--- config.mk ---
export PLATFORM = asap7
export DESIGN_NAME = serial_mag_cmp
export DESIGN_NICKNAME = d
export VERILOG_FILES = /design/src/rtl/serial_mag_cmp.sv
export SDC_FILE = /design/constraint.sdc
export NUM_CORES = 1
export LEC_CHECK = 0
export ABC_AREA = 1
export BUFFER_PORTS_ARGS = -buffer_cell BUFx2_ASAP7_75t_R
export CAP_MARGIN = 20
export CORE_UTILIZATION = 47
export CORNER = BC
export CTS_CLUSTER_DIAMETER = 25
export DETAILED_ROUTE_END_ITERATION = 10
export PLACE_DENSITY = 0.82
export RECOVER_POWER = 25
export SLEW_MARGIN = 5
export SYNTH_ARGS = -nofsm -noshare
export SYNTH_HDL_FRONTEND = slang
export SYNTH_SLANG_ARGS = --single-unit
--- constraint.sdc ---
# times in ps, capacitances in fF
create_clock -name clk -period 170 [get_ports clk]
set_input_delay 17 -clock clk [delete_from_list [all_inputs] [get_ports clk]]
set_output_delay 17 -clock clk [all_outputs]
set_load 1 [all_outputs]
--- src/rtl/serial_mag_cmp.sv ---
// Bit-serial unsigned magnitude comparator.
// Walks both operands MSB-first and stops at the first differing bit.
module serial_mag_cmp #(
    parameter int N = 8
) (
    input  logic         clk,
    input  logic         reset,
    input  logic         start,
    input  logic [N-1:0] a,
    input  logic [N-1:0] b,
    output logic         ready,
    output logic         done,
    output logic         eq,
    output logic         gt,
    output logic         lt
);

    localparam int CW = $clog2(N + 1);

    typedef enum logic [1:0] {
        IDLE,
        RUN,
        DONE
    } state_t;

    state_t state, state_next;

    logic [N-1:0]  sa, sb;
    logic [CW-1:0] cnt;
    logic          eq_r, gt_r, lt_r;
    logic          x, y, e, last;

    assign x    = sa[N-1];
    assign y    = sb[N-1];
    assign e    = (x & y) | (~x & ~y);
    assign last = (cnt == CW'(1));

    always_ff @(posedge clk) begin
        if (reset) state <= IDLE;
        else       state <= state_next;
    end

    always_comb begin
        state_next = state;
        ready      = 1'b0;
        done       = 1'b0;
        case (state)
            IDLE: begin
                ready = 1'b1;
                if (start) state_next = RUN;
            end
            RUN: begin
                if (!e || last) state_next = DONE;
            end
            DONE: begin
                done       = 1'b1;
                state_next = IDLE;
            end
            default: state_next = IDLE;
        endcase
    end

    // Flags are cleared on acceptance and set only on the edge into DONE.
    always_ff @(posedge clk) begin
        if (reset) begin
            sa   <= '0;
            sb   <= '0;
            cnt  <= '0;
            eq_r <= 1'b0;
            gt_r <= 1'b0;
            lt_r <= 1'b0;
        end else begin
            case (state)
                IDLE: begin
                    if (start) begin
                        sa   <= a;
                        sb   <= b;
                        cnt  <= CW'(N);
                        eq_r <= 1'b0;
                        gt_r <= 1'b0;
                        lt_r <= 1'b0;
                    end
                end
                RUN: begin
                    if (!e) begin
                        gt_r <= x & ~y;
                        lt_r <= ~x & y;
                    end else if (last) begin
                        eq_r <= 1'b1;
                    end else begin
                        sa  <= sa << 1;
                        sb  <= sb << 1;
                        cnt <= cnt - CW'(1);
                    end
                end
                default: ;
            endcase
        end
    end

    assign eq = eq_r;
    assign gt = gt_r;
    assign lt = lt_r;

endmodule

Word level (Yosys, flattened, before mapping)

Cells that the tools add are included.

Equality and inequality tests: 9
Add/subtract/negate cells: 1
Reduce and logical (&&, ||, !) cells: 8
Multiplexer cells: 25
Bitwise logic cells: 7

Operator list:

| kind                  | number |
|---|---|
| $mux W8               | 6 |
| $pmux W8 S2           | 2 |
| $mux W4               | 3 |
| $ne A2 B2 Y1 const B  | 6 |
| $pmux W4 S2           | 1 |
| $reduce_and A4 Y1     | 2 |
| $mux W1               | 7 |
| $pmux W1 S2           | 3 |
| $and A1 B1 Y1         | 4 |
| $eq A4 B1 Y1 const B  | 1 |
| $mux W2               | 2 |
| $pmux W2 S2           | 1 |
| $sub A4 B1 Y4 const B | 1 |
| $reduce_and A3 Y1     | 1 |
| $eq A2 B1 Y1 const B  | 1 |
| $eq A2 B2 Y1 const B  | 1 |
| $logic_not A2 Y1      | 1 |
| $not A1 Y1            | 2 |
| $reduce_and A2 Y1     | 1 |
| $reduce_bool A2 Y1    | 1 |
| $logic_not A1 Y1      | 1 |
| $logic_or A1 B1 Y1    | 1 |
| $or A1 B1 Y1          | 1 |

Bits in registers: 25
Word-level logic and storage cells: 57
Output and inout port bits: 5
Input port bits: 19

Longest topological paths before layout

Gate-level depths: netlist of run 1.

Word-level depth: 7
Mapped depth: 8
Depth with buffers taken out: 7

Worst setup path before layout of run 1

OpenSTA, ideal clock, no wires.

Path kind: flip-flop to flip-flop
From: register state[0]
To: register cnt[0]
Stages on the path, launching flop included: 9
Clock period less this slack: 189.8 ps
Buffers on the path: 1
Data required time: 154.6 ps
Setup slack: -19.8 ps
Arrival: 174.4 ps
Setup time: 15.4 ps
Cell sequence: DFFHQNx1 -> INVx3 -> NAND2x2 -> INVx3 -> NAND2x1 -> OAI21x1 -> BUFx6f -> OAI21x1 -> NOR2x1

Cells in the longest elaborated chain, start to end: 3
Elaborated cells between the ends (all ways): 8
Those cells by class: eq/ne: 4; mux: 1; reduce/logical: 3

Ends and longest elaborated chain:

| element                                                             | RTL line | RTL |
|---|---|---|
| start: declaration                                                  | 26       | `state_t state, state_next;` |
| start signal: assignment                                            | 40       | `else state <= state_next;` |
| $eq A2 B1 Y1 / $logic_not A2 Y1 (equally long branches)             | 73       | `case (state)` |
| $ne A2 B2 Y1 (no line) / $reduce_bool A2 Y1 (equally long branches) | n/a      |  |
| $reduce_and A4 Y1 (no line)                                         | n/a      |  |
| end signal: assignment                                              | 78       | `cnt <= CW'(N);` |
| end signal: assignment                                              | 93       | `cnt <= cnt - CW'(1);` |
| end: declaration                                                    | 29       | `logic [CW-1:0] cnt;` |

Several ways; a longest one is shown, not always the timed one.
A chain may end at the register's enable or synchronous reset.

Final worst setup path of run 1

From: register cnt[1]
To: register sa[0]

Cells in the longest elaborated chain, start to end: 3

Ends and longest elaborated chain:

| element                     | RTL line | RTL |
|---|---|---|
| $eq A4 B1 Y1                | 36       | `assign last = (cnt == CW'(1));` |
| $ne A2 B2 Y1 (no line)      | n/a      |  |
| $reduce_and A4 Y1 (no line) | n/a      |  |
| end signal: assignment      | 91       | `sa <= sa << 1;` |
| end: declaration            | 28       | `logic [N-1:0] sa, sb;` |

No other way between the ends.

==> qor.yml, run 1 <==
status:
  outcome: "complete, no violations"
global_route:
  grt_pass1_wl_um: 545
  grt_pass1_vias: 1423
  grt_max_degree: 26
  overflow: 0
  grt_usage: 0.0533
power:
  seq_power_share: 0.417
  peakVddDrop_v: 0.00593
  clkPwrFrac: 0.131
  internal-power_mw: 0.463
  p_switching_mw: 0.297
  pwr-share-comb: 0.452
  p_per_area_nw_per_um2: 29300
  power.leakage_nw: 14.4
  finalPower_mw: 0.759
  switching_share: 0.391
sta:
  skew_ps: 3.42
  relSlewSlack: 0.847
  finalSetupViolCount: 0
  slew_viol_final: 0
  rsz0062_at_grt: "no"
  clock.fmax_mhz: 6050
  tightest_slew_ps: 48.9
  finalHoldViolCount: 0
  min_period_ps: 165
  min_period_over_period: 0.973
worst_setup_path:
  cp_slowest_stage_delay_ps: 46
  cp-end-kind: "flop"
  critical_path_buf_inv_count: 2
  reg2reg_to: "sa[0]"
  path_cells: "INVx1, NOR2x1, NAND2x1, AOI21x1, BUFx6f, AND2x2, NOR2x1"
  crit_type: "reg2reg"
  cp_data_arrival_time_ps: 196
  r2r_cells: 7
  cp_top_family: "simple AND/OR/NAND/NOR gates"
  critPathRequiredTime_ps: 201
  cp_slowest_cell: "DFFHQNx1"
  startpoint_type: "flop"
  crit_top_cell: "NOR2x1"
  timing.rr.start: "cnt[1]"
  cp_max_fo: 16
  r2r_slack_ps: 5
logic_synthesis:
  synth.distinct_cells: 21
  yosysWarnings: 1
  syn_avg_cell_area_um2: 0.115
  synth_cells: 189
  synth_fp_nets: 208
  ys_seq_area_frac: 0.337
  synthTopCellsByArea: "DFFHQNx1 (34%), NOR2x1 (24%), OAI21x1 (12%)"
  netlist_area_um2: 21.7
  netlist.top_cell.by_area: "DFFHQNx1"
  ys_ff_latch: 25
  synth_top_area_share: 0.337
clock_network:
  cts_tree: "done"
  clkLatencyLatePin_ps: 37
  root_buffer: "BUFx2"
  clk_pin_slew_ps: 31
  clk_path_buf_depth: 2
  cts_hold_buf: 2
  cts_buffers: 3
  cts_setup_buffers: 0
  cts_sinks: 25
  htree_levels: 1
  ctsResizeCount: 0
place:
  dpl.hpwl_um: 245
  place_congestion: 0.496
  placed_cells: 265
  port_buffers: 23
  postPlaceCellArea_um2: 25.4
hold_path:
  holdCritStartpoint: "a[0]"
  min_to: "sa[0]"
  hp-class: "in2reg"
  min_path_cells: 4
detailed_routing:
  postRouteAntennaNets: 0
  drt-wirelength-per-cell_um: 1.16
  vias: 1501
  drc: 0
  avgViaCountPerCell: 5.52
  first_pass_iters: 2
  drtIter0Drc: 25
  finalWirelength_um: 316
layout:
  layout-drive-gt1-share: 0.254
  final_cell_area_um2: 26.0
  fill_cells: 241
  final_common_cell: "NOR2x1"
  syn_to_final_growth_pct: 19.9
  nets: 244
  most-common-layout-cells: "NOR2x1 (59), BUFx2 (30), INVx1 (27)"
  diodes: 0
  instances_no_fill: 272
floorplanning:
  coreArea_um2: 43.7
  rows: 24
  die-width_um: 8.79
  start_util: 0.495
  pin_count: 24
  die_area_um2: 77.2
  die_h_um: 8.79
run:
  drv_cap: 0
sequential cells by signal, indices dropped and copies added, names as in the netlist:
register,cells
eq,1
lt,1
state,2
cnt,4
sa,8
sb,8
gt,1
cells in the mapped netlist:
| cell type | number |
|---|---|
| NAND2x2 | 1 |
| BUFx2 | 6 |
| AND3x1 | 1 |
| NAND3x1 | 1 |
| BUFx6f | 1 |
| DFFHQNx1 | 25 |
| NAND2x1 | 5 |
| AND2x2 | 6 |
| AOI22x1 | 1 |
| AO21x1 | 18 |
| NOR2x1 | 59 |
| OR4x1 | 2 |
| OAI21x1 | 22 |
| AOI21x1 | 7 |
| BUFx3 | 1 |
| INVx1 | 27 |
| OA21x2 | 1 |
| OA211x2 | 1 |
| XNOR2x2 | 1 |
| XOR2x2 | 1 |
| INVx3 | 2 |
kinds of logic after synthesis:
family,count (synthesis),share of synthesized area
xor+xnor,2,0.0148
flops,25,0.337
compound gates,50,0.246
simple gates,75,0.310
buf+inv,37,0.0923
worst register-to-register path: cells and delay by family (launching register included):
kind            cells  stage delay [ps]
buf+inv             2               35
flops               1               46
compound gates      1               14
simple gates        4               65
layer usage:
layer	vias up	routed length, um	GRT usage
M5	0	13	0.0196
M7	-	0	0
M3	59	145	0.104
M1	657	-	-
M4	11	31	0.0257
M6	0	0	0
M2	774	127	0.111
area by class of cell:
cell class	count	area [um2]	share of cell area
repair buffers	39	3.27	0.126
inverters	29	1.33	0.0511
clock buffers	4	0.292	0.0112
multi-input cells	127	12.4	0.476
well taps	48	1.40	0.0539
flip-flops and latches	25	7.30	0.281
through the flow:
stage	hold slack [ps]	utilization	setup TNS (ps)	setup slack [ps]
2_1_floorplan	11.7	-	-190	-19.0
6_report	3.23	0.593	0	4.61
3_5_place_dp	30.6	0.582	0	6.47
4_1_cts	0.178	0.592	0	8.53
5_1_grt	1.67	0.593	0	0.764
3_3_place_gp	30.7	0.582	0	9.44
worst max path at each step:
| stage | from | cells past startpoint | to |
|---|---|---|---|
| after floorplan | state[0] | 8 | cnt[0] |
| after global placement | cnt[1] | 7 | sa[0] |
| after detailed placement | cnt[1] | 7 | sa[0] |
| after CTS | cnt[1] | 7 | sa[0] |
| after global routing | cnt[1] | 7 | sa[0] |
| final | cnt[1] | 7 | sa[0] |
power groups by stage:
stage / logic [mW] / clock network (mW) / registers, mW
after floorplan: 0.286 / 0 / 0.327
after global placement: 0.341 / 0 / 0.325
after detailed placement: 0.343 / 0 / 0.326
after CTS: 0.345 / 0.101 / 0.317
after global routing: 0.359 / 0.107 / 0.320
final: 0.343 / 0.0993 / 0.317
Power figures use the tool's default switching activity.
==> run 2: changes to the inputs <==
--- a/config.mk
+++ b/config.mk
@@ -5,9 +5,7 @@
 export SDC_FILE = /design/constraint.sdc
 export NUM_CORES = 1
 export LEC_CHECK = 0
-export ABC_AREA = 1
 export BUFFER_PORTS_ARGS = -buffer_cell BUFx2_ASAP7_75t_R
-export CAP_MARGIN = 20
 export CORE_UTILIZATION = 47
 export CORNER = BC
 export CTS_CLUSTER_DIAMETER = 25
==> run 2 against run 1 <==
The run now ends with setup timing unresolved; clock power grew 79%; clock skew up 1.4 ps; combinational power is 5% lower; maximum frequency fell by 4.8%; critical path type unchanged; largest cell class unchanged.
==> qor.yml, run 2 <==
status:
  outcome: "complete, but fails checks"
  violations: "setup timing"
place:
  pre_cts_ws_ps: -6.92
  dpl.hpwl_um: 265
  place_congestion: 0.483
  port_buffers: 23
worst_setup_path:
  crit_end: "sa[7]"
  r2r_cells: 5
  cp_slowest_cell: "DFFHQNx2"
  r2r_slack_ps: -4
  cp_data_arrival_time_ps: 199
  reg2reg_to: "sa[7]"
  critical_path_buf_inv_count: 1
  critPathRequiredTime_ps: 196
  timing.rr.start: "state[0]"
  critical_path.startpoint: "state[0]"
  path_cells: "NAND3x1, OA31x2, NOR2x2, BUFx6f, AOI211x1"
  cp_max_fo: 8
  cp_top_family: "flip-flops"
  cp-end-kind: "flop"
  cp_slowest_stage_delay_ps: 62
  startpoint_type: "flop"
  crit_type: "reg2reg"
  path_depth: 5
logic_synthesis:
  synth.distinct_cells: 27
  synth_top_area_share: 0.332
  ys_seq_area_frac: 0.332
  netlist_area_um2: 21.9
  synth_fp_nets: 185
  synth_ff_type: "DFFHQNx1"
  post-synth-top-count-cell: "OA21x2"
  netlist.top_cell.by_area: "DFFHQNx1"
  syn_avg_cell_area_um2: 0.132
  synthTopCellsByArea: "DFFHQNx1 (33%), OA21x2 (15%), AOI211x1 (12%)"
  synth_cells: 166
  yosysWarnings: 1
  synthTopCellsByCount: "OA21x2 (33), DFFHQNx1 (25), INVx1 (24)"
  ys_async_sr_fraction: 0
  ys_ff_latch: 25
power:
  seq_power_share: 0.380
  clkPwrFrac: 0.219
  switching_share: 0.308
  internal-power_mw: 0.561
  power.leakage_nw: 16.1
  p_per_area_nw_per_um2: 30100
  peakVddDrop_v: 0.00608
  p_switching_mw: 0.250
  pwr-share-comb: 0.401
sta:
  tightest_slew_ps: 55.5
  skew_ps: 4.79
  finalHoldViolCount: 0
  fin_ws_ps: -3.77
  rsz0062_at_grt: "yes"
  slew_viol_final: 0
  finalSetupViolCount: 11
  relSlewSlack: 0.827
  clock.fmax_mhz: 5750
  min_period_ps: 174
  min_period_over_period: 1.02
detailed_routing:
  postRouteAntennaNets: 0
  m2_length_um: 151
  drtIter0Drc: 13
  avgViaCountPerCell: 6.24
  m4WireLength_um: 28
  first_pass_iters: 2
  vias: 1579
  drt-wirelength-per-cell_um: 1.51
  route.m3.wl_um: 186
  finalWirelength_um: 382
  drc: 0
clock_network:
  cts_sinks: 25
  root_buffer: "BUFx2"
  cts_tree: "done"
  htree_levels: 1
  clk_path_buf_depth: 2
  cts_buffers: 3
  clkLatencyLatePin_ps: 39
  clk_pin_slew_ps: 36
global_route:
  grt_usage: 0.0638
  overflow: 0
  grt_pass1_wl_um: 641
  grt_pass1_vias: 1503
  grt_max_degree: 19
layout:
  nets: 223
  fill_cells: 236
  diodes: 0
  layout-drive-gt1-share: 0.493
  syn_to_final_growth_pct: 23.0
  final_util: 0.587
  largestRegisters: "sa: 8 flops, sb: 8 flops, cnt: 4 flops"
  most-common-layout-cells: "OA21x2 (33), BUFx2 (27), INVx1 (24), DFFHQNx1 (24)"
  seqCellArea_um2: 7.30
  final_common_cell: "OA21x2"
  multi_input_area_um2: 12.4
floorplanning:
  die_h_um: 8.83
  start_util: 0.477
  die_area_um2: 78.0
  coreArea_um2: 45.9
  die-width_um: 8.83
  pin_count: 24
  rows: 25
run:
  drv_cap: 0
hold_path:
  hp-class: "in2reg"
==> run 2: cell count changes after synthesis, moves of 3 or more <==
| cell | change |
|---|---|
| AOI211x1 | +15 |
| AND4x1 | +4 |
| NOR2x1 | -59 |
| AO21x1 | -14 |
| AOI21x1 | -3 |
| OAI21x1 | -22 |
| OA31x2 | +3 |
| AND3x1 | +4 |
| OR3x1 | +15 |
| NAND2x1 | -4 |
| OA21x2 | +32 |
| INVx1 | -3 |
==> run 2: worst min-delay path, stage by stage <==
cell,delay [ps]
BUFx2,10
AND4x1,11
OA21x2,15
==> run 2: final cells by class <==
cell class | instances | area share
Clock buffer | 4 | 0.0243
Inverter | 25 | 0.0427
Multi-Input combinational cell | 104 | 0.460
Sequential cell | 25 | 0.271
Tap cell | 50 | 0.0541
Timing Repair Buffer | 45 | 0.148
==> run 2: power groups by stage <==
stage | Combinational, mW | Sequential (mW) | Clock [mW]
final | 0.325 | 0.309 | 0.178
after global routing | 0.338 | 0.311 | 0.186
after CTS | 0.316 | 0.308 | 0.179
after detailed placement | 0.299 | 0.317 | 0
after global placement | 0.298 | 0.316 | 0
after floorplan | 0.258 | 0.315 | 0
==> run 2: metal layers <==
layer | global-route usage | share of wire
M7 | 0 | 0
M6 | 0 | 0
M5 | 0.0218 | 0.042
M4 | 0.0240 | 0.073
M3 | 0.128 | 0.49
M2 | 0.135 | 0.40
==> run 2: cell families after synthesis <==
logic type | synth area share
AO/OA/AOI/OAI | 0.379
AND/OR/NAND/NOR | 0.177
buffers and inverters | 0.104
flip-flops | 0.332
XOR/XNOR | 0.00731
==> run 2: timing repair <==
item                                    CTS  global route
endpoints found under the setup margin   18            18
setup buffers                             3             2
endpoints found under the hold margin     2             0
hold buffers                              2             0
resized for setup                         3             3
pin swaps                                 2             4
==> run 2: metrics by stage <==
stage / power (mW) / TNS, ps / instance area, um2 / hold slack (ps) / instances
finish: 0.811 / -18.4 / 27.0 / 1.48 / 253
global route: 0.835 / -83.2 / 27.0 / -0.103 / 253
CTS: 0.803 / -1.30 / 26.7 / 1.24 / 251
detailed placement: 0.616 / -44.2 / 25.4 / 39.6 / 242
global placement: 0.614 / -5.05 / 25.4 / 40.5 / 242
floorplan: 0.573 / -0.311 / 22.0 / 25.9 / 166
==> run 2: worst min path at each step <==
stage,startpoint,end,cells past startpoint
detailed placement,b[1],sb[1],3
global placement,eq,eq,1
CTS,b[0],sb[0],3
global route,a[0],sa[0],3
floorplan,a[1],sa[1],2
finish,b[0],sb[0],3
==> run 3: changes to the inputs <==
--- a/config.mk
+++ b/config.mk
@@ -6,11 +6,13 @@
 export NUM_CORES = 1
 export LEC_CHECK = 0
 export BUFFER_PORTS_ARGS = -buffer_cell BUFx2_ASAP7_75t_R
-export CORE_UTILIZATION = 47
+export CELL_PAD_IN_SITES_DETAIL_PLACEMENT = 1
+export CELL_PAD_IN_SITES_GLOBAL_PLACEMENT = 2
+export CORE_UTILIZATION = 34
 export CORNER = BC
 export CTS_CLUSTER_DIAMETER = 25
 export DETAILED_ROUTE_END_ITERATION = 10
-export PLACE_DENSITY = 0.82
+export PLACE_DENSITY = 0.87
 export RECOVER_POWER = 25
 export SLEW_MARGIN = 5
 export SYNTH_ARGS = -nofsm -noshare
==> run 3 against run 2 <==
The flow still finishes with violations (setup timing); first-iteration DRC count grew to 3.3 times the previous value; critical endpoint is now sa[0]; final area rose by 1.9%; flip-flop and latch count did not move; largest power group unchanged; core utilization shrank 15 points; register-to-register slack gained 2 ps; wire length rose by 14%; clock power hardly changed; largest cell class unchanged; sequential share of layout area fell by 0.52 points; global-route usage decreased by 0.82 points; clock skew shrank 1.7 ps; via count increased by 1.6%; critical path depth grew 1.
==> qor.yml, run 3 (synthesis gave the netlist of run 2 again) <==
status:
  outcome: "complete, but fails checks"
  violations: "setup timing"
detailed_routing:
  first_pass_iters: 4
  drc: 0
  m4WireLength_um: 27
  postRouteAntennaNets: 0
  drt-wirelength-per-cell_um: 1.65
  route.m3.wl_um: 214
  finalWirelength_um: 436
  avgViaCountPerCell: 6.06
  drtIter0Drc: 43
  m2_length_um: 187
  vias: 1605
sta:
  min_period_over_period: 1.01
  finalHoldViolCount: 0
  finalSetupViolCount: 8
  min_period_ps: 171
  relSlewSlack: 0.836
  rsz0062_at_grt: "yes"
  fin_ws_ps: -1.40
  slew_viol_final: 0
  clock.fmax_mhz: 5830
  tightest_slew_ps: 52.4
  skew_ps: 3.12
  setup_tns_ps: -6.97
layout:
  diodes: 0
  most-common-layout-cells: "OA21x2 (33), BUFx2 (28), DFFHQNx1 (24)"
  nets: 227
  final_common_cell: "OA21x2"
  fill_cells: 414
  largestRegisters: "sa: 8 flops, sb: 8 flops, cnt: 4 flops"
  syn_to_final_growth_pct: 25.4
  layout-drive-gt1-share: 0.507
clock_network:
  cts_buffers: 3
  clk_path_buf_depth: 2
  htree_levels: 1
  clkLatencyLatePin_ps: 38
  cts_tree: "done"
  cts_sinks: 25
  clk_pin_slew_ps: 36
  root_buffer: "BUFx2"
worst_setup_path:
  cp_max_fo: 7
  critPathRequiredTime_ps: 201
  crit_type: "reg2reg"
  critical_path.startpoint: "state[1]"
  r2r_cells: 6
  timing.rr.start: "state[1]"
  path_cells: "BUFx3, NAND3x1, OA31x2, BUFx3, OA21x2, OA21x2"
  cp_slowest_cell: "DFFHQNx1"
  cp_data_arrival_time_ps: 202
  cp_slowest_stage_delay_ps: 49
  startpoint_type: "flop"
  cp-end-kind: "flop"
power:
  power.leakage_nw: 16.2
  peakVddDrop_v: 0.00609
  internal-power_mw: 0.567
  p_per_area_nw_per_um2: 29900
  seq_power_share: 0.374
  p_switching_mw: 0.256
  pwr-share-comb: 0.408
  clkPwrFrac: 0.217
  switching_share: 0.311
global_route:
  overflow: 0
  grt_max_degree: 19
  grt_pass1_vias: 1570
  grt_usage: 0.0555
  grt_pass1_wl_um: 719
floorplanning:
  die-width_um: 10.0
  die_area_um2: 101
  rows: 29
  coreArea_um2: 62.6
  pin_count: 24
  start_util: 0.350
  die_h_um: 10.0
hold_path:
  hp-class: "in2reg"
  min_path_cells: 3
  holdCritStartpoint: "b[0]"
place:
  dpl.hpwl_um: 306
  place_congestion: 0.518
  pre_cts_ws_ps: -4.84
  port_buffers: 23
run:
  drv_cap: 0
==> run 3: timing repair <==
| action | CTS | global route |
|---|---|---|
| cloned | 0 | 0 |
| pin swaps | 2 | 7 |
| hold buffers | 2 | 0 |
| hold endpoints to repair | 2 | 0 |
| setup buffers | 5 | 5 |
| resized for setup | 5 | 1 |
| setup endpoints to repair | 18 | 17 |
==> run 3: final timing paths <==
path,endpoint,slack (ps)
min,sb[0],2
max reg2reg,sa[0],-1
max,sa[0],-1
min reg2reg,eq,42
==> run 3: power by group through the flow <==
| stage | combinational, mW | clock [mW] | sequential (mW) |
|---|---|---|---|
| after floorplan | 0.258 | 0 | 0.315 |
| after global placement | 0.299 | 0 | 0.317 |
| after detailed placement | 0.301 | 0 | 0.317 |
| after CTS | 0.326 | 0.181 | 0.308 |
| after global routing | 0.350 | 0.186 | 0.311 |
| final | 0.336 | 0.179 | 0.308 |
==> run 3: layer usage <==
layer,vias to the layer above,part of all wire,global-route usage
M1,669,-,-
M2,875,0.43,0.124
M3,49,0.49,0.113
M4,12,0.062,0.0224
M5,0,0.014,0.00936
M6,0,0,0
M7,-,0,0
==> run 3: area by class of cell <==
class                      instances  area (um2)  share of cell area
clock buffer                       4       0.656              0.0239
inverter                          25        1.17              0.0424
multi-input combinational        104        12.3               0.449
sequential                        25        7.30               0.266
tap                               58        1.69              0.0615
timing repair buffer              49        4.33               0.157
==> run 3: worst max-delay path: cells and delay by family (launching register included) <==
kind                   cells  cell delay, ps
and+or+nand+nor            1              11
DFF                        1              49
buffers and inverters      2              37
AOI/OAI and AO/OA          3              65
==> run 3: metrics by stage <==
| step | instances | utilization | hold WS, ps | cell area (um2) | power (mW) |
|---|---|---|---|---|---|
| floorplan | 166 | - | 25.9 | 22.0 | 0.573 |
| global placement | 249 | 0.408 | 40.5 | 25.5 | 0.615 |
| detailed placement | 249 | 0.408 | 40.5 | 25.5 | 0.618 |
| CTS | 260 | 0.432 | 1.13 | 27.0 | 0.815 |
| global route | 265 | 0.439 | 1.18 | 27.5 | 0.847 |
| finish | 265 | 0.439 | 1.95 | 27.5 | 0.823 |
